===== config.mk =====
export PLATFORM = asap7
export DESIGN_NAME = fault_event_logger
export DESIGN_NICKNAME = d
export VERILOG_FILES = /design/src/rtl/fault_log_pkg.sv /design/src/rtl/fault_evt_fifo.sv /design/src/rtl/fault_event_logger.sv
export SDC_FILE = /design/constraint.sdc
export NUM_CORES = 1
export LEC_CHECK = 0
export ABC_AREA = 1
export ABC_CLOCK_PERIOD_IN_PS = 705
export BUFFER_PORTS_ARGS = -buffer_cell BUFx2_ASAP7_75t_R
export CAP_MARGIN = 20
export CORE_MARGIN = 0.5
export CORE_UTILIZATION = 45
export CORNER = BC
export DETAILED_ROUTE_END_ITERATION = 10
export PLACE_DENSITY = 0.7
export SLEW_MARGIN = 0
export SYNTH_ARGS = -nofsm -noshare
export SYNTH_HDL_FRONTEND = slang
export SYNTH_SLANG_ARGS = --single-unit

===== constraint.sdc =====
# times in ps, capacitances in fF
create_clock -name clk -period 705 [get_ports clk]
set_clock_uncertainty 20 [all_clocks]
set_input_delay 105.75 -clock clk [delete_from_list [all_inputs] [get_ports clk]]
set_output_delay 105.75 -clock clk [all_outputs]
set_load 5 [all_outputs]

===== src/rtl/fault_log_pkg.sv =====
// Shared definitions for the fault event logger: source bit positions,
// counter-select codes, entry layout and the default FIFO depth.
package fault_log_pkg;

    localparam int SRC_W         = 5;
    localparam int TS_W          = 27;
    localparam int ENTRY_W       = SRC_W + TS_W;
    localparam int DEPTH_DEFAULT = 8;

    // Bit position of each fault source inside the src field.
    localparam int SRC_S_IMEM   = 0;
    localparam int SRC_D_IMEM   = 1;
    localparam int SRC_S_DMEM   = 2;
    localparam int SRC_D_DMEM   = 3;
    localparam int SRC_HW_FAULT = 4;

    // Codes accepted on cnt_sel.
    typedef enum logic [2:0] {
        SEL_S_IMEM   = 3'd0,
        SEL_D_IMEM   = 3'd1,
        SEL_S_DMEM   = 3'd2,
        SEL_D_DMEM   = 3'd3,
        SEL_HW_FAULT = 3'd4,
        SEL_DROP     = 3'd5,
        SEL_TOTAL    = 3'd6,
        SEL_NONE     = 3'd7
    } cnt_sel_e;

    // One logged event: which sources rose, and when.
    typedef struct packed {
        logic [SRC_W-1:0] src;
        logic [TS_W-1:0]  ts;
    } fault_entry_t;

    function automatic fault_entry_t make_entry(input logic [SRC_W-1:0] src,
                                                input logic [TS_W-1:0]  ts);
        fault_entry_t e;
        e.src = src;
        e.ts  = ts;
        return e;
    endfunction

endpackage


===== src/rtl/fault_evt_fifo.sv =====
// Synchronous first-word-fall-through FIFO holding fault entries.
// Pointers carry one extra MSB so full and empty can be told apart.
module fault_evt_fifo
    import fault_log_pkg::*;
#(
    parameter int DEPTH = DEPTH_DEFAULT,
    parameter int WIDTH = ENTRY_W
) (
    input  logic             clk,
    input  logic             rst,
    input  logic             push,
    input  logic [WIDTH-1:0] push_data,
    input  logic             pop,
    output logic             full,
    output logic             empty,
    output logic [WIDTH-1:0] head
);

    localparam int AW = $clog2(DEPTH);

    logic [AW:0]      wr_ptr;
    logic [AW:0]      rd_ptr;
    logic [WIDTH-1:0] mem [DEPTH];
    logic             do_push;
    logic             do_pop;

    assign empty   = (wr_ptr == rd_ptr);
    assign full    = (wr_ptr[AW] != rd_ptr[AW]) && (wr_ptr[AW-1:0] == rd_ptr[AW-1:0]);
    assign do_pop  = pop & ~empty;
    assign do_push = push & (~full | do_pop);
    assign head    = empty ? '0 : mem[rd_ptr[AW-1:0]];

    // Advance read/write pointers; reset discards all stored entries.
    always_ff @(posedge clk) begin
        if (rst) begin
            wr_ptr <= '0;
            rd_ptr <= '0;
        end else begin
            if (do_push) wr_ptr <= wr_ptr + 1'b1;
            if (do_pop)  rd_ptr <= rd_ptr + 1'b1;
        end
    end

    // Storage write; contents are only visible through pointers, so no reset.
    always_ff @(posedge clk) begin
        if (do_push) mem[wr_ptr[AW-1:0]] <= push_data;
    end

endmodule


===== src/rtl/fault_event_logger.sv =====
// Fault event logger: detects rising edges on ECC and ALU fault flags,
// timestamps them into a FWFT FIFO and keeps saturating statistics.
module fault_event_logger
    import fault_log_pkg::*;
#(
    parameter int DEPTH = DEPTH_DEFAULT,
    parameter int CNT_W = 16
) (
    input  logic               clk,
    input  logic               rst,
    input  logic               s_err_imem,
    input  logic               d_err_imem,
    input  logic               s_err_dmem,
    input  logic               d_err_dmem,
    input  logic               hardware_fault_flag,
    input  logic               clr,
    input  logic               ev_ready,
    output logic               ev_valid,
    output logic [ENTRY_W-1:0] ev_data,
    output logic               overflow,
    input  logic [2:0]         cnt_sel,
    output logic [CNT_W-1:0]   cnt_out
);

    localparam logic [CNT_W-1:0] CNT_MAX = '1;

    logic [SRC_W-1:0]   flags;
    logic [SRC_W-1:0]   flag_q;
    logic [SRC_W-1:0]   rise;
    logic [TS_W-1:0]    ts;
    logic               evt;
    logic               pop;
    logic               drop;
    logic               fifo_full;
    logic               fifo_empty;
    logic [ENTRY_W-1:0] entry;
    logic [CNT_W-1:0]   src_cnt [SRC_W];
    logic [CNT_W-1:0]   drop_cnt;
    logic [CNT_W-1:0]   total_cnt;

    // Gather the fault inputs into the src bit order used by entries.
    always_comb begin
        flags               = '0;
        flags[SRC_S_IMEM]   = s_err_imem;
        flags[SRC_D_IMEM]   = d_err_imem;
        flags[SRC_S_DMEM]   = s_err_dmem;
        flags[SRC_D_DMEM]   = d_err_dmem;
        flags[SRC_HW_FAULT] = hardware_fault_flag;
    end

    assign rise     = flags & ~flag_q;
    assign evt      = |rise;
    assign ev_valid = ~fifo_empty;
    assign pop      = ev_valid & ev_ready;
    assign drop     = evt & fifo_full & ~pop;
    assign entry    = make_entry(rise, ts);

    // Flag history for edge detection; cleared so a flag held across reset rises after it.
    always_ff @(posedge clk) begin
        if (rst) flag_q <= '0;
        else     flag_q <= flags;
    end

    // Free-running timestamp, wraps naturally at 27 bits; clr does not touch it.
    always_ff @(posedge clk) begin
        if (rst) ts <= '0;
        else     ts <= ts + 1'b1;
    end

    fault_evt_fifo #(
        .DEPTH (DEPTH),
        .WIDTH (ENTRY_W)
    ) u_fifo (
        .clk       (clk),
        .rst       (rst),
        .push      (evt),
        .push_data (entry),
        .pop       (pop),
        .full      (fifo_full),
        .empty     (fifo_empty),
        .head      (ev_data)
    );

    // Sticky drop indicator; clr wins over a drop in the same cycle.
    always_ff @(posedge clk) begin
        if (rst || clr) overflow <= 1'b0;
        else if (drop)  overflow <= 1'b1;
    end

    // Saturating statistics; clr wins over any coincident increment.
    always_ff @(posedge clk) begin
        if (rst || clr) begin
            for (int i = 0; i < SRC_W; i++) src_cnt[i] <= '0;
            drop_cnt  <= '0;
            total_cnt <= '0;
        end else begin
            for (int i = 0; i < SRC_W; i++) begin
                if (rise[i] && (src_cnt[i] != CNT_MAX)) src_cnt[i] <= src_cnt[i] + 1'b1;
            end
            if (evt && (total_cnt != CNT_MAX)) total_cnt <= total_cnt + 1'b1;
            if (drop && (drop_cnt != CNT_MAX)) drop_cnt <= drop_cnt + 1'b1;
        end
    end

    // Registered counter readback, one cycle behind cnt_sel.
    always_ff @(posedge clk) begin
        if (rst) begin
            cnt_out <= '0;
        end else begin
            case (cnt_sel_e'(cnt_sel))
                SEL_S_IMEM:   cnt_out <= src_cnt[SRC_S_IMEM];
                SEL_D_IMEM:   cnt_out <= src_cnt[SRC_D_IMEM];
                SEL_S_DMEM:   cnt_out <= src_cnt[SRC_S_DMEM];
                SEL_D_DMEM:   cnt_out <= src_cnt[SRC_D_DMEM];
                SEL_HW_FAULT: cnt_out <= src_cnt[SRC_HW_FAULT];
                SEL_DROP:     cnt_out <= drop_cnt;
                SEL_TOTAL:    cnt_out <= total_cnt;
                default:      cnt_out <= '0;
            endcase
        end
    end

endmodule


==> results.toml, run 1 <==
[run_status]
outcome = "finished, final reports clean"

[layout]
drive_gt1_share_pct = 13.0
area.growth.synth_to_final_pct = 2.70
n_antenna_cell = 0
nFillCells = 3354
multi_input_area_um2 = 167
regArea_um2 = 125
final_nets = 2404
final_cell_count_no_fill = 2654

[clock_network]
clockBufferDepth = 3
cts.sinks = 428
cts_root_buf = "BUFx8"
clk_pin_slew_ps = 14
clock_latency_ps = 77
post-cts-setup-buffers = 0
cts-buffers-inserted = 23
ctsResizeCount = 0
htreeDepth = 1
tritoncts = "done"
postCtsHoldBufs = 0

[logic_synthesis]
ys_top_cells_by_area = "DFFHQNx1 39%, AO21x1 13%, OAI21x1 9.2%, NAND2x1 6.0%, NOR2x1 4.7%"
synthFlopType = "DFFHQNx1"
yosysUniqueCellTypes = 36
yosys.area.top_type = "DFFHQNx1"
synth.avg_cell_area_um2 = 0.128
synth_cells = 2476
yosys-top-cells-count = "484 x AO21x1, 428 x DFFHQNx1, 249 x OAI21x1"
yosysSeqAreaShare_pct = 39.4
yosysMostFrequentCell = "AO21x1"
synthArstFlopShare_pct = 0
synth_nets = 2488
synthesis.area_um2 = 317
yosysWarnings = 1
synth_top_area_share_pct = 39.4
ys_ff_latch = 428

[detailed_routing]
dr.pass1.iters = 4
first_iter_violations = 468
dr_wl_m3_um = 3480
vias = 21400
wl_m4_um = 523
routed_wl_um = 6730
ant_nets = 0
via_per_inst = 8.08
drc = 0
wl_m2_um = 2560
avgRoutedWirePerCell_um = 2.53

[timing]
hold_viol = 0
finalCritPeriodShare_pct = 76.1
fmax_mhz = 1870
relSlewSlack_pct = 19.1
grt_setup_unrepaired = "no"
setup_violations = 0
worst_slew_pin_slew_ps = 259
fin_tns_setup_ps = 0
fin_crit_ps = 536
slew_violations = 0

[critical_path]
end_kind = "output pin"
worst-setup-path-type = "reg2out"
worstPathRequired_ps = 579
cp_max_fo = 33
worst_setup_path_start_kind = "flop"
cp_data_arrival_time_ps = 410

[flow_run]
maxCapViolCount = 0

[power_and_ir_drop]
p_sw_w = 0.000836
pwr-share-comb_pct = 26.1
pwr-share-clk_pct = 25.0
seq_power_share_pct = 48.9
peakVddDrop_mv = 3.83
p_leak_nw = 187
p_int_w = 0.00201
swShare_pct = 29.4
power_density_nw_per_um2 = 8730

[floorplanning]
io_pins = 62
start_util_pct = 45.3
die_y_um = 27.5
fp-row-count = 98
core_area_um2 = 700
die_area_um2 = 759
die_w_um = 27.5

[global_routing]
grt_max_degree = 129
grt_pass1_vias = 19600
grt_util_all_layers_pct = 10.4
grt-ovfl-total = 0
grt_pass1_wl_um = 10400

[hold_path]
hold_class = "reg2reg"

[placement]
io_buffers = 61
placed_cells = 2611
globalplace.congestion = 0.568
dp_hpwl_um = 4300
[through the flow]
stage | utilization (%) | hold WS (ps) | worst slack [ps] | power (W) | cell area, µm²
after global routing | 46.5 | 16.7 | 150 | 0.00291 | 326
after CTS | 46.4 | 16.3 | 175 | 0.00285 | 325
final | 46.5 | 15.9 | 169 | 0.00284 | 326
after detailed placement | 45.0 | 16.1 | 226 | 0.00216 | 315
after floorplan | - | 15.1 | 401 | 0.00208 | 317
after global placement | 45.0 | 15.9 | 231 | 0.00215 | 315
[worst paths after layout]
kind                                                     from                           end  slack [ps]  depth (start not counted)
worst max-delay path                                     flop                   ev_data[30]         169                          4
worst max register to register  u_fifo.wr_ptr[2]$_SDFFE_PP0P_   u_fifo.mem[6][10]$_DFFE_PP_         253                          9
worst min-delay path             src_cnt[0][46]$_SDFFCE_PN0P_  src_cnt[0][46]$_SDFFCE_PN0P_          16                          1
worst min register to register   src_cnt[0][46]$_SDFFCE_PN0P_  src_cnt[0][46]$_SDFFCE_PN0P_          16                          1
[registers in the layout, summed over array words and instances (netlist names), named ones only]
name / cells
cnt_out: 16
drop_cnt: 16
total_cnt: 16
overflow: 1
u_fifo.rd_ptr: 4
u_fifo.wr_ptr: 4
u_fifo.mem: 256
flag_q: 5
src_cnt: 80
ts: 27
[critical path: stages (launching register included)]
cell and delay, ps:
DFFHQNx1 114, INVx1 137, AND3x1 39, NOR2x1 13
BUFx2 22
[power groups by stage]
| stage | registers (W) | clock network (W) | logic [W] |
|---|---|---|---|
| after floorplan | 0.00141 | 0 | 0.000677 |
| after global placement | 0.00142 | 0 | 0.000730 |
| after detailed placement | 0.00142 | 0 | 0.000738 |
| after CTS | 0.00139 | 0.000714 | 0.000741 |
| after global routing | 0.00140 | 0.000741 | 0.000771 |
| final | 0.00139 | 0.000712 | 0.000742 |
[kinds of logic after synthesis]
logic type                synth area share [%]
DFF                                       39.4
xor gates and xnor gates                  1.32
buffers and inverters                     7.91
and+or+nand+nor                           17.4
AOI/OAI and AO/OA                         34.1
[metal layers]
layer / part of all wire, % / vias up / track usage (%)
M1: - / 8194 / -
M2: 38 / 12000 / 24.5
M3: 52 / 1098 / 22.7
M4: 7.8 / 103 / 1.23
M5: 2.4 / 2 / 1.79
M6: 0 / 0 / 0
M7: 0 / - / 0
[layout by cell type, fill, tap and decap left out, types with 12 or more instances in the layout]
| cell | count |
|---|---|
| AO21x1 | 484 |
| DFFHQNx1 | 427 |
| OAI21x1 | 249 |
| NAND2x1 | 218 |
| INVx1 | 217 |
| NOR2x1 | 172 |
| AOI21x1 | 116 |
| AND3x1 | 86 |
| OA21x2 | 81 |
| BUFx2 | 62 |
| AO32x1 | 40 |
| AND2x2 | 34 |
| XOR2x2 | 24 |
| NAND3x1 | 23 |
| BUFx16f | 22 |
| AOI22x1 | 16 |
| NAND2x2 | 13 |
| BUFx3 | 12 |
[final cells by class]
type | instances | area share (%)
clock buffers | 34 | 2.82
multi-input cells | 1639 | 51.3
flip-flops and latches | 428 | 38.3
well taps | 246 | 2.20
clock inverters | 7 | 0.278
inverters | 222 | 3.01
repair buffers | 78 | 2.02
Note: power is estimated with default switching activity, not from simulation.
==> run 2, diff against run 1 <==
- ABC_CLOCK_PERIOD_IN_PS: 705 -> 490
- PLACE_DENSITY: 0.7 -> 0.72
- clock period: 705 -> 490 ps (I/O delays scaled with it)
==> run 2 against run 1 <==
Clock-buffer cell count is the same. Power rose by 40%. Non-clock buffer count grew 13. Global-route usage grew 0.17 points. Setup slack lost 130 ps. Wire length up 1.2%. Flip-flop and latch count stayed put. Critical path type unchanged. Critical endpoint is now ev_data[29].
==> results.toml, run 2 (synthesis results as in run 1) <==
[run_status]
outcome = "finished, final reports clean"

[clock_network]
clock_latency_ps = 75
post-cts-setup-buffers = 0
ctsResizeCount = 0
postCtsHoldBufs = 5
clockBufferDepth = 3
cts_root_buf = "BUFx8"
htreeDepth = 1
clk_pin_slew_ps = 17
cts-buffers-inserted = 22
cts.sinks = 428
tritoncts = "done"

[critical_path]
cp_data_arrival_time_ps = 355
worstPathRequired_ps = 397
worst_setup_path_start_kind = "flop"
worst-setup-path-type = "reg2out"
end_kind = "output pin"
cp_max_fo = 128

[layout]
n_antenna_cell = 0
layout_common_cells = "484 x AO21x1, 427 x DFFHQNx1, 249 x OAI21x1"
drive_gt1_share_pct = 13.4
final_util_pct = 46.5
final_cell_count_no_fill = 2665
mostFrequentLayoutCell = "AO21x1"
final_nets = 2416
largest_reg_flops = 256
nFillCells = 3345
area.growth.synth_to_final_pct = 2.58

[detailed_routing]
ant_nets = 0
drc = 0
vias = 21700
via_per_inst = 8.14
avgRoutedWirePerCell_um = 2.55
routed_wl_um = 6800
dr.pass1.iters = 4
first_iter_violations = 410

[timing]
fmax_mhz = 2230
setup_slack_ps = 41.1
setup_violations = 0
slew_violations = 0
finalCritPeriodShare_pct = 91.6
fin_tns_setup_ps = 0
fin_crit_ps = 449
worst_slew_pin_slew_ps = 287
hold_viol = 0
relSlewSlack_pct = 10.2
grt_setup_unrepaired = "no"

[placement]
placed_cells = 2621
dp_hpwl_um = 4340
globalplace.congestion = 0.582
io_buffers = 61
dpl_worst_slack_ps = 119

[floorplanning]
fp-row-count = 98
die_area_um2 = 759
die_y_um = 27.5
core_area_um2 = 700
die_w_um = 27.5
start_util_pct = 45.3
io_pins = 62

[power_and_ir_drop]
p_leak_nw = 186
peakVddDrop_mv = 6.67
power_density_nw_per_um2 = 12300
power.total_w = 0.00400

[global_routing]
grt_max_degree = 129
grt_pass1_wl_um = 10600
grt_pass1_vias = 20200
grt_util_all_layers_pct = 10.6
grt-ovfl-total = 0

[hold_path]
hold_class = "in2reg"

[flow_run]
maxCapViolCount = 0
## run 2: cell types whose count changed in the layout (fill, tap and decap cells not counted)
cell / delta
BUFx24: -2
BUFx3: +4
BUFx12: -1
CKINVDCx12: +1
INVx3: -2
BUFx2: +9
CKINVDCx16: -1
BUFx6f: +6
BUFx16f: -3
## run 2: power by group
group / internal (W) / switching [W]
clock: 0.000458 / 0.000466
sequential: 0.00182 / 0.000175
combinational: 0.000525 / 0.000546
total: 0.00281 / 0.00119
## run 2: path summary, 6_finish.rpt
| path | start | to | cells past startpoint | slack (ps) |
|---|---|---|---|---|
| worst max-delay path | flop | ev_data[29] | 6 | 41 |
| worst min register to register | src_cnt[0][72]$_SDFFCE_PN0P_ | src_cnt[0][72]$_SDFFCE_PN0P_ | 1 | 16 |
| worst max register to register | u_fifo.wr_ptr[2]$_SDFFE_PP0P_ | u_fifo.mem[7][30]$_DFFE_PP_ | 9 | 111 |
| worst min-delay path | s_err_dmem | flag_q[2]$_SDFF_PP0_ | 3 | 5 |
## run 2: critical path, stage by stage (launching register included)
cell and delay, ps:
DFFHQNx2 48, BUFx6f 28, AO21x1 43, AO21x1 16
AO32x1 23, NOR2x1 14, BUFx2 23
## run 2: final cells by class
type	instances	area [µm²]	share of cell area (%)
Multi-Input combinational cell	1639	167	51.4
Sequential cell	428	125	38.4
Inverter	222	9.81	3.02
Clock buffer	34	8.03	2.47
Timing Repair Buffer	91	7.52	2.31
Tap cell	246	7.17	2.21
Clock inverter	5	0.700	0.215
## run 2: routing by layer
layer / track usage [%] / wire, µm / vias to the layer above
M7: 0 / 0 / -
M4: 1.57 / 647 / 104
M3: 22.9 / 3470 / 1242
M1: - / - / 8217
M5: 1.29 / 117 / 4
M2: 25.4 / 2570 / 12100
M6: 0 / 2 / 0
## run 2: stage by stage
stage          instance area [µm²]  hold WS [ps]
5_1_grt                        325          2.50
3_3_place_gp                   316          15.8
3_5_place_dp                   316          16.2
6_report                       325          5.50
2_1_floorplan                  317          15.1
4_1_cts                        325          1.75
==> run 3, diff against run 2 <==
--- a/constraint.sdc
+++ b/constraint.sdc
@@ -5,2 +5,2 @@
 set_output_delay 73.5 -clock clk [all_outputs]
-set_load 5 [all_outputs]
+set_load 10 [all_outputs]
==> run 3 against run 2 <==
Fmax rose by 5.9%. Clock power rose by 10%. Critical path type unchanged. Die area did not move. Clock-buffer cell count rose by 5. Sequential share of layout area fell by 0.15 points.
==> results.toml, run 3 (synthesis results as in run 1) <==
[run_status]
outcome = "finished, final reports clean"

[clock_network]
ctsResizeCount = 0
postCtsHoldBufs = 5
post-cts-setup-buffers = 0
htreeDepth = 1
clock_latency_ps = 74
clk_pin_slew_ps = 18
clockBufferDepth = 3
cts.sinks = 428
tritoncts = "done"
cts-buffers-inserted = 22
cts_root_buf = "BUFx8"

[layout]
final_cell_count_no_fill = 2665
n_antenna_cell = 0
mostFrequentLayoutCell = "AO21x1"
largest_reg_flops = 256
drive_gt1_share_pct = 13.4
layout_common_cells = "484 x AO21x1, 427 x DFFHQNx1, 249 x OAI21x1"
final_nets = 2415
area.growth.synth_to_final_pct = 2.98

[placement]
dpl_worst_slack_ps = 102
io_buffers = 61
globalplace.congestion = 0.583
placed_cells = 2620
dp_hpwl_um = 4270

[power_and_ir_drop]
swShare_pct = 30.0
p_leak_nw = 188
p_int_w = 0.00290
pwr-share-clk_pct = 24.7
pwr-share-comb_pct = 27.1
power_density_nw_per_um2 = 12700
p_sw_w = 0.00124
seq_power_share_pct = 48.2
power.total_w = 0.00414
peakVddDrop_mv = 5.78

[critical_path]
path_buf_inv = 2
critPathSlowestCell = "INVx1"
cp_max_fo = 33
cp_data_arrival_time_ps = 330
end_kind = "output pin"
reg2reg_depth = 9
ff2ff_setup_slack_ps = 89
worst_setup_path_start_kind = "flop"
timing.rr.end = "u_fifo.mem[1][2]$_DFFE_PP_"
max_stage_delay_ps = 70
crit_path_cell_trace = "XOR2x2 > INVx1 > AO32x1 > NOR2x1 > BUFx2"
worst-setup-path-type = "reg2out"
regToRegStartpoint = "u_fifo.wr_ptr[2]$_SDFFE_PP0P_"
worstPathRequired_ps = 397
path_delay_family = "buffers and inverters"

[detailed_routing]
ant_nets = 0
first_iter_violations = 490
vias = 21400
avgRoutedWirePerCell_um = 2.54
dr.pass1.iters = 4
routed_wl_um = 6770
via_per_inst = 8.05
drc = 0

[timing]
grt_setup_unrepaired = "no"
worst_slew_pin_slew_ps = 211
relSlewSlack_pct = 34.0
setup_slack_ps = 66.2
slew_violations = 0
fin_crit_ps = 424
setup_violations = 0
finalCritPeriodShare_pct = 86.5
whs_ps = 4.35
fin_tns_setup_ps = 0
fmax_mhz = 2360
hold_viol = 0

[global_routing]
grt_util_all_layers_pct = 10.5
grt_pass1_wl_um = 10500
grt_pass1_vias = 20100
grt-ovfl-total = 0
grt_max_degree = 129

[floorplanning]
start_util_pct = 45.3
core_area_um2 = 700
fp-row-count = 98
die_area_um2 = 759
die_y_um = 27.5
die_w_um = 27.5
io_pins = 62

[hold_path]
min_from = "hardware_fault_flag"
hold_class = "in2reg"
holdPathStages = 3
whs_endpoint = "flag_q[4]$_SDFF_PP0_"

[flow_run]
maxCapViolCount = 0
==> run 3: changes by cell type in the layout (fill, tap and decap cells not counted) <==
cell / change
BUFx12: +3
BUFx4f: +2
INVx3: -3
BUFx3: -1
BUFx24: +2
INVx5: -1
BUFx2: -2
==> run 3: power groups by stage <==
stage               clock (W)  combinational [W]  sequential, W
floorplan                   0            0.00103        0.00202
finish                0.00102            0.00112        0.00200
CTS                   0.00103            0.00112        0.00200
global placement            0            0.00110        0.00204
detailed placement          0            0.00112        0.00205
global route          0.00106            0.00117        0.00201
==> run 3: final cells by class <==
class / count / area [µm²]
clock buffers: 39 / 9.70
clock inverters: 1 / 0.379
fillers: 3324 / 374
inverters: 222 / 9.81
multi-input cells: 1639 / 167
flip-flops and latches: 428 / 125
well taps: 246 / 7.17
repair buffers: 90 / 7.44
==> run 3: how the worst max path moves through the flow <==
stage | from | endpoint | slack (ps) | cells after the start
6_report | u_fifo.rd_ptr[3]$_SDFFE_PP0P_ | ev_data[20] | 66 | 5
5_1_grt | flop | ev_data[28] | 52 | 7
4_1_cts | flop | ev_data[28] | 62 | 7
3_5_place_dp | d_err_dmem | u_fifo.mem[1][3]$_DFFE_PP_ | 102 | 9
3_3_place_gp | d_err_dmem | u_fifo.mem[1][3]$_DFFE_PP_ | 106 | 9
2_1_floorplan | u_fifo.wr_ptr[1]$_SDFFE_PP0P_ | ev_data[10] | 212 | 6
==> run 3: per-stage QoR <==
stage | util, % | area (µm²)
floorplan | - | 317
global placement | 45.1 | 316
detailed placement | 45.1 | 316
CTS | 46.6 | 327
global route | 46.6 | 327
finish | 46.6 | 327
==> run 3: per-layer routing <==
layer | wire length [µm] | GRT usage, %
M5 | 144 | 1.49
M6 | 0 | 0
M3 | 3480 | 22.7
M2 | 2550 | 25.0
M4 | 595 | 1.51
M7 | 0 | 0
==> run 3: tightest hold or removal path, stage by stage <==
cell,delay [ps]
BUFx2,11
BUFx2,13
AND2x2,13
